<file path="config.mk">
export PLATFORM = ihp-sg13g2
export DESIGN_NAME = shift_sequencer_flat
export DESIGN_NICKNAME = d
export VERILOG_FILES = /design/src/rtl/shift_sequencer_pkg.sv /design/src/rtl/shift_sequencer_if.sv /design/src/rtl/shift_sequencer_step.sv /design/src/rtl/shift_sequencer.sv /design/src/flat_wrapper.sv
export SDC_FILE = /design/constraint.sdc
export NUM_CORES = 1
export LEC_CHECK = 0
export ABC_AREA = 1
export BUFFER_PORTS_ARGS = -buffer_cell sg13g2_buf_1
export CAP_MARGIN = 5
export CORE_ASPECT_RATIO = 0.75
export CORE_UTILIZATION = 55
export CTS_CLUSTER_SIZE = 8
export DETAILED_ROUTE_END_ITERATION = 7
export PLACE_DENSITY = 0.79
export SLEW_MARGIN = 25
export SYNTH_ARGS = -nofsm -noshare
export SYNTH_HDL_FRONTEND = slang
export SYNTH_SLANG_ARGS = --single-unit
</file>
<file path="constraint.sdc">
create_clock -name clk -period 2 [get_ports clk]
set_input_delay 0.1 -clock clk [delete_from_list [all_inputs] [get_ports clk]]
set_output_delay 0.1 -clock clk [all_outputs]
set_load 0.03 [all_outputs]
</file>
<file path="src/rtl/shift_sequencer_pkg.sv">
// Shared types and constants for the multi-cycle shift sequencer.
package shift_sequencer_pkg;

    localparam int unsigned XLEN     = 32;
    localparam int unsigned STEP_DEF = 4;
    localparam int unsigned SHAMT_W  = 5;

    typedef enum logic [1:0] {
        OP_SLL = 2'b00,
        OP_SRL = 2'b01,
        OP_SRA = 2'b10,
        OP_RSV = 2'b11
    } op_e;

    typedef enum logic [1:0] {
        ST_IDLE  = 2'b00,
        ST_SHIFT = 2'b01,
        ST_DONE  = 2'b10
    } state_e;

endpackage

</file>
<file path="src/rtl/shift_sequencer_if.sv">
// Request/response bus between pipeline control and the shift sequencer.
interface shift_sequencer_if;
    import shift_sequencer_pkg::*;

    logic            flush;
    logic            req_valid;
    logic            req_ready;
    op_e             req_op;
    logic [XLEN-1:0] req_a;
    logic [XLEN-1:0] req_b;
    logic            rsp_valid;
    logic            rsp_ready;
    logic [XLEN-1:0] rsp_data;
    logic            busy;

    modport master (
        output flush, req_valid, req_op, req_a, req_b, rsp_ready,
        input  req_ready, rsp_valid, rsp_data, busy
    );

    modport slave (
        input  flush, req_valid, req_op, req_a, req_b, rsp_ready,
        output req_ready, rsp_valid, rsp_data, busy
    );

endinterface

</file>
<file path="src/rtl/shift_sequencer_step.sv">
// Combinational chunk shifter: shifts by s (0..STEP) bits in one cycle.
module shift_step
    import shift_sequencer_pkg::*;
#(
    parameter int unsigned STEP = STEP_DEF
) (
    input  logic [XLEN-1:0]        din,
    input  op_e                    op,
    input  logic                   sign,
    input  logic [$clog2(STEP):0]  s,
    output logic [XLEN-1:0]        dout_c
);

    logic [XLEN-1:0] fill;

    always_comb begin
        fill   = sign ? ~({XLEN{1'b1}} >> s) : '0;
        dout_c = din;
        unique case (op)
            OP_SLL:  dout_c = din << s;
            OP_SRL:  dout_c = din >> s;
            OP_SRA:  dout_c = (din >> s) | fill;
            default: dout_c = din;
        endcase
    end

endmodule

</file>
<file path="src/rtl/shift_sequencer.sv">
// Multi-cycle RV32 shift unit: up to STEP bits per cycle, valid/ready response.
module shift_sequencer
    import shift_sequencer_pkg::*;
#(
    parameter int unsigned STEP = STEP_DEF
) (
    input  logic               clk,
    input  logic               rst,
    shift_sequencer_if.slave   bus
);

    localparam int unsigned S_W = $clog2(STEP) + 1;

    state_e             state;
    op_e                op_q;
    logic               sign_q;
    logic [XLEN-1:0]    work;
    logic [SHAMT_W-1:0] amt_rem;
    logic               rsp_valid_q;
    logic [XLEN-1:0]    rsp_data_q;

    logic [S_W-1:0]     step_s;
    logic [SHAMT_W-1:0] amt_next;
    logic [XLEN-1:0]    step_out;
    logic [SHAMT_W-1:0] req_amt;

    // Chunk size for this cycle: min(remaining, STEP).
    always_comb begin
        step_s   = (32'(amt_rem) > STEP) ? S_W'(STEP) : S_W'(amt_rem);
        amt_next = amt_rem - SHAMT_W'(step_s);
        req_amt  = bus.req_b[SHAMT_W-1:0];
    end

    shift_step #(.STEP(STEP)) u_step (
        .din    (work),
        .op     (op_q),
        .sign   (sign_q),
        .s      (step_s),
        .dout_c (step_out)
    );

    always_ff @(posedge clk or posedge rst) begin
        if (rst) begin
            state       <= ST_IDLE;
            op_q        <= OP_SLL;
            sign_q      <= 1'b0;
            work        <= '0;
            amt_rem     <= '0;
            rsp_valid_q <= 1'b0;
            rsp_data_q  <= '0;
        end else if (bus.flush) begin
            // Abort wins over any accept or response handshake this cycle.
            state       <= ST_IDLE;
            amt_rem     <= '0;
            rsp_valid_q <= 1'b0;
        end else begin
            unique case (state)
                ST_IDLE: begin
                    if (bus.req_valid) begin
                        op_q   <= bus.req_op;
                        sign_q <= bus.req_a[XLEN-1];
                        work   <= bus.req_a;
                        if (req_amt == '0 || bus.req_op == OP_RSV) begin
                            rsp_data_q  <= bus.req_a;
                            rsp_valid_q <= 1'b1;
                            state       <= ST_DONE;
                        end else begin
                            amt_rem <= req_amt;
                            state   <= ST_SHIFT;
                        end
                    end
                end
                ST_SHIFT: begin
                    work       <= step_out;
                    rsp_data_q <= step_out;
                    amt_rem    <= amt_next;
                    if (amt_next == '0) begin
                        rsp_valid_q <= 1'b1;
                        state       <= ST_DONE;
                    end
                end
                ST_DONE: begin
                    if (bus.rsp_ready) begin
                        rsp_valid_q <= 1'b0;
                        state       <= ST_IDLE;
                    end
                end
                default: state <= ST_IDLE;
            endcase
        end
    end

    assign bus.req_ready = (state == ST_IDLE) && !bus.flush && !rst;
    assign bus.rsp_valid = rsp_valid_q;
    assign bus.rsp_data  = rsp_data_q;
    assign bus.busy      = (state != ST_IDLE);

endmodule
</file>
<file path="src/flat_wrapper.sv">
// flat-port wrapper written by rule: the top's interface ports become plain ports
module shift_sequencer_flat import shift_sequencer_pkg::*;
#(
    parameter int unsigned STEP = STEP_DEF
)
  (clk, rst, bus_flush, bus_req_valid, bus_req_op, bus_req_a, bus_req_b, bus_rsp_ready, bus_req_ready, bus_rsp_valid, bus_rsp_data, bus_busy);
  shift_sequencer_if bus_i ();
  input  logic clk;
  input  logic rst;
  input wire logic [$bits(bus_i.flush)-1:0] bus_flush;
  input wire logic [$bits(bus_i.req_valid)-1:0] bus_req_valid;
  input wire logic [$bits(bus_i.req_op)-1:0] bus_req_op;
  input wire logic [$bits(bus_i.req_a)-1:0] bus_req_a;
  input wire logic [$bits(bus_i.req_b)-1:0] bus_req_b;
  input wire logic [$bits(bus_i.rsp_ready)-1:0] bus_rsp_ready;
  output wire logic [$bits(bus_i.req_ready)-1:0] bus_req_ready;
  output wire logic [$bits(bus_i.rsp_valid)-1:0] bus_rsp_valid;
  output wire logic [$bits(bus_i.rsp_data)-1:0] bus_rsp_data;
  output wire logic [$bits(bus_i.busy)-1:0] bus_busy;
  assign bus_i.flush = bus_flush;
  assign bus_i.req_valid = bus_req_valid;
  assign bus_i.req_op = bus_req_op;
  assign bus_i.req_a = bus_req_a;
  assign bus_i.req_b = bus_req_b;
  assign bus_i.rsp_ready = bus_rsp_ready;
  assign bus_req_ready = bus_i.req_ready;
  assign bus_rsp_valid = bus_i.rsp_valid;
  assign bus_rsp_data = bus_i.rsp_data;
  assign bus_busy = bus_i.busy;
  shift_sequencer #(.STEP(STEP)) u_core (.clk(clk), .rst(rst), .bus(bus_i));
endmodule
</file>
==> results.yml, run 1 <==
cts:
  cts_tree: "built"
  htreeDepth: 4
  clk_pin_slew_ns: 0.03
  clock-sinks: 75
  postCtsSetupRepairBufs: 0
  cts_buffers: 17
  cts_root_buf: "buf_8"
  clockBufferDepth: 2
  clk_latency_ns: 0.31
routing:
  wirelength_um: 26480
  drcViolationCount: 0
  vias: 6758
  wl_metal3_um: 12560
  routedLengthmetal2_um: 12330
  wl_metal4_um: 1450
  via_per_inst: 6.217
  first_pass_iters: 5
  detail_route.wl_per_cell_um: 24.36
  drtAntennaViolNets: 0
  drt_iter0_drc: 500
worst_setup_path:
  crit_path_max_fanout: 7
  cp-end-kind: "register"
  required_ns: 2.18
  arrival_ns: 2.00
  start_kind: "register"
  critPathKind: "reg2reg"
timing:
  drv_fanout: 1
  clock.fmax_mhz: 549.3
  finalSetupTns_ns: 0
  finalCritPeriodShare_pct: 91.02
  worstMarginPinSlew_ns: 0.4018
  setup_viol: 0
  final_hold_viol_count: 0
  drv_slew: 0
  finalClockSkew_ns: 0.03105
  fin_ws_ns: 0.1796
  rsz0062_at_grt: "false"
  fin_crit_ns: 1.820
  hold-worst-slack_ns: 0.05795
  max-slew-margin-rel_pct: 83.98
global_routing:
  grt_pass1_wl_um: 42100
  gr-usage-all-layers_pct: 11.59
  antenna_found_initial: 0
  grt_pass1_vias: 6732
  gr-total-overflow: 0
  grt_max_degree: 17
floorplan:
  die-height_um: 156.9
  tap_cells: 0
  num_io_pins: 106
  die_w_um: 197.6
  coreArea_sq_mm: 0.01901
  design.die.area_sq_mm: 0.03101
  rows: 31
  start_util_pct: 57.36
pwr:
  fin_total_pwr_w: 0.007082
  ir_drop_uv: 29270
  p_leak_nw: 470.2
  power_per_cell_area_mw_per_mm2: 567.9
logic_synthesis:
  netlist_instances: 945
  ys_types: 27
  yosysSeqAreaShare_pct: 33.69
  avgSynthCellArea_sq_um: 11.54
  ys_seq_elements: 75
  syn_area_sq_mm: 0.01090
  ys_warn_count: 1
  syn-num-nets: 1016
finish:
  layout-drive-gt1-share_pct: 3.956
  nFillCells: 1039
  layout_common_cells: "nand2_1 (365), buf_1 (175), nand3_1 (156)"
  final_common_cell: "nand2_1"
  layout.nets: 1155
  area_growth_pct: 14.36
  final_area_sq_mm: 0.01247
  insertedDiodeCount: 0
placement:
  placed_area_sq_mm: 0.01154
  pre_cts_ws_ns: 0.2163
  io_buffers: 78
  globalplace.congestion: 0.5359
  hpwl_um: 20560
run:
  cap_violations: 0
worst_hold_path:
  hold_class: "in2reg"
outcome:
  outcome: "complete, but fails checks"
  violations: "fanout limit"
critical path, cell delays in order (launching register included):
cell and delay (ns):
dfrbpq_1 0.20, nor2_2 0.16, nand2_2 0.19, buf_2 0.18, nor2_2 0.13, buf_1 0.21
nand2_1 0.13, nand2_1 0.07, nand2_1 0.09, nand2_1 0.06, o21ai_1 0.07, nand2_1 0.07
nand3_1 0.08, nand2_1 0.05
metal layers:
layer / share of wire, % / vias to the layer above / track usage (%)
Metal1: - / 3427 / -
Metal2: 47 / 3022 / 27.24
Metal3: 47 / 294 / 19.79
Metal4: 5.5 / 15 / 0.1908
Metal5: 0.52 / - / 0
repair_timing:
action	4_1_cts	5_1_grt
endpoints found under the setup margin	0	14
hold buffers	6	3
resized for setup	0	3
hold endpoints to repair	6	4
cells by family (layout without fill, tap and decap cells):
| family | Yosys count | count (layout) | synth area share (%) |
|---|---|---|---|
| DFF | 75 | 75 | 33.69 |
| AOI/OAI and AO/OA | 112 | 112 | 9.866 |
| buffers and inverters | 108 | 250 | 8.436 |
| muxes | 1 | 1 | 0.1664 |
| and+or+nand+nor | 649 | 649 | 47.84 |
final timing paths:
kind / slack, ns / cells past startpoint / end / start
worst max-delay path: 0.18 / 13 / u_core.bus.rsp_data[6] / u_core.amt_rem[3]
worst min-delay path: 0.06 / 4 / u_core.bus.rsp_data[24] / bus_req_a[24]
worst max register to register: 0.18 / 13 / u_core.bus.rsp_data[6] / u_core.amt_rem[3]
worst min register to register: 0.28 / 2 / u_core.bus.rsp_valid / u_core.bus.rsp_valid
max in group asynchronous: 1.24 / 4 / u_core.work[21] / rst
min in group asynchronous: 0.18 / 2 / u_core.op_q[1] / rst
state kept, by name, indices dropped and copies added (netlist names):
register              cells
u_core.bus.rsp_valid      1
u_core.op_q               2
u_core.amt_rem            5
u_core.bus.rsp_data      32
u_core.work              32
u_core.sign_q             1
u_core.state              2
synth_stat cells:
library cell / count / area, sq um
buf_1: 22 / 159.7
a221oi_1: 4 / 58.06
nand3b_1: 1 / 12.70
a22oi_1: 4 / 43.39
inv_2: 3 / 21.77
and3_1: 1 / 12.70
buf_8: 4 / 94.35
a21oi_1: 52 / 471.7
nor2_2: 5 / 54.43
and2_1: 1 / 9.072
nand3_1: 156 / 1415
dfrbpq_1: 75 / 3674
nand2_2: 9 / 97.98
nand2_1: 365 / 2649
nor3_1: 5 / 45.36
nor2b_1: 16 / 145.2
buf_4: 10 / 145.2
a21oi_2: 1 / 14.52
inv_1: 36 / 196.0
o21ai_1: 44 / 399.2
nand4_1: 16 / 174.2
mux2_1: 1 / 18.14
inv_4: 2 / 21.77
a21o_1: 7 / 88.91
nor2_1: 39 / 283.0
nand2b_1: 35 / 317.5
buf_2: 31 / 281.2
area by class of cell:
cell class / count / area, sq um / area share [%]
inverter: 41 / 239.5 / 1.921
multi-input combinational: 762 / 6321 / 50.69
sequential: 75 / 3674 / 29.46
clock inverter: 5 / 27.22 / 0.2182
timing repair buffer: 187 / 1459 / 11.70
clock buffer: 17 / 749.3 / 6.009
per-stage QoR:
stage	std cells	util (%)
6_report	1087	65.59
5_1_grt	1087	65.59
3_3_place_gp	1056	60.68
4_1_cts	1084	65.28
2_1_floorplan	945	-
3_5_place_dp	1056	60.68
power by group:
part	switching [W]	internal (W)	total (W)
sequential	0.000311	0.00276	0.00307
combinational	0.00155	0.000728	0.00228
clock	0.000524	0.00121	0.00173
No activity file was read; power rests on OpenSTA's default activity.
==> run 2, diff against run 1 <==
ABC_AREA = default   (was 1)
ABC_CLOCK_PERIOD_IN_PS = 2000   (was default)
CORE_MARGIN = 20   (was default)
==> run 2 against run 1 <==
Net effect: the flow still finishes with violations (fanout limit); non-clock buffer count up 33; worst setup slack worse by 0.029 ns; die area grew 9.1%; register-to-register slack worse by 0.03 ns; critical path type unchanged; critical endpoint is now u_core.work[4]; largest power group unchanged.
==> results.yml, run 2 <==
routing:
  drt_iter0_drc: 768
  highest_layer: "Metal5"
  wirelength_um: 31440
  first_pass_iters: 5
  vias: 7348
  routedLengthmetal2_um: 12530
  wl_metal3_um: 14780
  drcViolationCount: 0
  drtAntennaViolNets: 0
  via_per_inst: 7.583
  wl_metal4_um: 3318
  detail_route.wl_per_cell_um: 32.44
logic_synthesis:
  ys_types: 34
  syn-num-nets: 906
  synth_most_common_cell: "o21ai_1"
  avgSynthCellArea_sq_um: 13.58
  synth_top_area_share_pct: 32.41
  synthTopCellsByCount: "o21ai_1 (104), dfrbpq_1 (75), nand2_1 (72), buf_1 (68), a21oi_1 (66)"
  synth_top_cells_by_area: "dfrbpq_1 (32%), o21ai_1 (8.3%), mux2_1 (6.2%)"
  synthFlopType: "dfrbpq_1"
  yosys.area.top_type: "dfrbpq_1"
  ys_warn_count: 1
  syn_area_sq_mm: 0.01134
  ys_seq_elements: 75
  netlist_instances: 835
  yosysSeqAreaShare_pct: 32.41
worst_setup_path:
  required_ns: 2.16
  crit_chain: "nor3_1 > buf_1 > buf_2 > nand2_1 > buf_1 > mux4_1 > and2_1 > nor4_1 > nor3_1"
  cpMaxStageDelayCell: "nor4_1"
  r2r_setup_slack_ns: 0.15
  cp_num_cells: 9
  cp.buffers_inverters: 3
  critPathKind: "reg2reg"
  startpoint: "u_core.amt_rem[2]"
  r2r-end: "u_core.work[4]"
  reg2reg_from: "u_core.amt_rem[2]"
  cp-end-kind: "register"
  crit_path_max_fanout: 8
  cp_top_family: "simple AND/OR/NAND/NOR gates"
  critPathMaxStageDelay_ns: 0.26
  start_kind: "register"
  arrival_ns: 2.01
  reg2regPathDepth: 9
  cp-endpoint: "u_core.work[4]"
pwr:
  power_frac_seq_pct: 42.6
  p_int_w: 0.004676
  p_switching_w: 0.002357
  ir_drop_uv: 16370
  p_comb_share_pct: 33.0
  p_leak_nw: 529.6
  switching_share_pct: 33.51
  clkPwrFrac_pct: 24.4
  power_per_cell_area_mw_per_mm2: 548.6
global_routing:
  gr-total-overflow: 0
  antenna_found_initial: 0
  grt_max_degree: 17
  grt_pass1_vias: 7072
  grt_pass1_wl_um: 48200
  gr-usage-all-layers_pct: 12.48
finish:
  area_growth_pct: 13.09
  layout-drive-gt1-share_pct: 4.128
  insertedDiodeCount: 0
  layout.nets: 1037
  final_area_sq_mm: 0.01282
  layout_common_cells: "buf_1 (201), o21ai_1 (104), dfrbpq_1 (75)"
  final_common_cell: "buf_1"
cts:
  clockBufferDepth: 2
  cts_root_buf: "buf_8"
  htreeDepth: 4
  clk_latency_ns: 0.30
  ctsResizeCount: 0
  clock-sinks: 75
  cts_tree: "built"
  postCtsSetupRepairBufs: 0
  cts_buffers: 17
  cts.hold.buffers_added: 7
  clk_pin_slew_ns: 0.03
placement:
  io_buffers: 78
  hpwl_um: 24800
  globalplace.congestion: 0.5820
  placed_area_sq_mm: 0.01193
timing:
  finalCritPeriodShare_pct: 92.49
  rsz0062_at_grt: "false"
  drv_slew: 0
  worstMarginPinSlew_ns: 0.4177
  finalClockSkew_ns: 0.008768
  fin_crit_ns: 1.850
  clock.fmax_mhz: 540.6
  finalSetupTns_ns: 0
  drv_fanout: 1
  final_hold_viol_count: 0
  max-slew-margin-rel_pct: 83.34
  setup_viol: 0
worst_hold_path:
  hold_class: "in2reg"
floorplan:
  rows: 32
  tap_cells: 0
  die-height_um: 164.3
  design.die.area_sq_mm: 0.03382
  num_io_pins: 106
  die_w_um: 205.8
  start_util_pct: 56.60
  coreArea_sq_mm: 0.02003
outcome:
  violations: "fanout limit"
  outcome: "complete, but fails checks"
run:
  cap_violations: 0
[run 2: cell types whose count changed after synthesis, moves of 14 or more]
cell,delta
o21ai_1,+60
nand2_1,-293
nand4_1,-14
buf_1,+46
a21o_1,+23
a221oi_1,+33
nand3_1,-96
a22oi_1,+26
a21oi_1,+14
and2_1,+32
nor3_1,+22
mux2_1,+38
nand2b_1,-19
[run 2: power by group through the flow]
stage          combinational (W)  sequential, W  clock (W)
5_1_grt                  0.00248        0.00303    0.00180
4_1_cts                  0.00226        0.00298    0.00174
3_3_place_gp             0.00218        0.00298          0
6_report                 0.00232        0.00299    0.00172
2_1_floorplan            0.00154        0.00300          0
3_5_place_dp             0.00223        0.00300          0
[run 2: how the worst min path moves through the flow]
stage                  startpoint                   end  cells after the start
floorplan           bus_rsp_ready  u_core.bus.rsp_valid                      1
global placement    bus_rsp_ready  u_core.bus.rsp_valid                      2
detailed placement  bus_rsp_ready  u_core.bus.rsp_valid                      2
CTS                 bus_req_op[1]        u_core.op_q[1]                      2
global route        bus_req_op[1]        u_core.op_q[1]                      2
finish              bus_req_a[31]         u_core.sign_q                      2
[run 2: final cells by class]
type / instances / area, sq um
clock inverter: 5 / 27.22
clock buffer: 17 / 749.3
inverter: 25 / 136.1
sequential: 75 / 3674
fill: 1031 / 7209
multi-input combinational: 627 / 6534
timing repair buffer: 220 / 1702
[run 2: cell families after synthesis]
logic type,Yosys count,share of synthesized area (%)
and+or+nand+nor,312,24.20
AOI/OAI and AO/OA,267,24.57
buffers and inverters,133,9.971
DFF,75,32.41
muxes,46,8.594
xor gates and xnor gates,2,0.2561
[run 2: metrics by stage]
stage	std cells	utilization [%]	setup WS (ns)	hold WS, ns	power, W
5_1_grt	969	64.01	0.04264	0.02365	0.007314
4_1_cts	969	64.01	0.1848	0.004858	0.006990
3_5_place_dp	940	59.57	0.2237	0.2727	0.005228
2_1_floorplan	835	-	0.3493	0.1849	0.004544
3_3_place_gp	940	59.57	0.3078	0.2602	0.005156
6_report	969	64.01	0.1502	0.03434	0.007034
[run 2: worst reg2reg max path: cells and delay by family, from the launching register on]
kind | cells | stage delay (ns)
buffers and inverters | 3 | 0.50
DFF | 1 | 0.24
muxes | 1 | 0.22
and+or+nand+nor | 5 | 0.74
[run 2: metal layers]
metal,up-vias,global-route usage [%]
Metal5,-,0.4862
Metal3,647,21.30
Metal2,3314,28.00
Metal1,3315,-
Metal4,72,0.9635
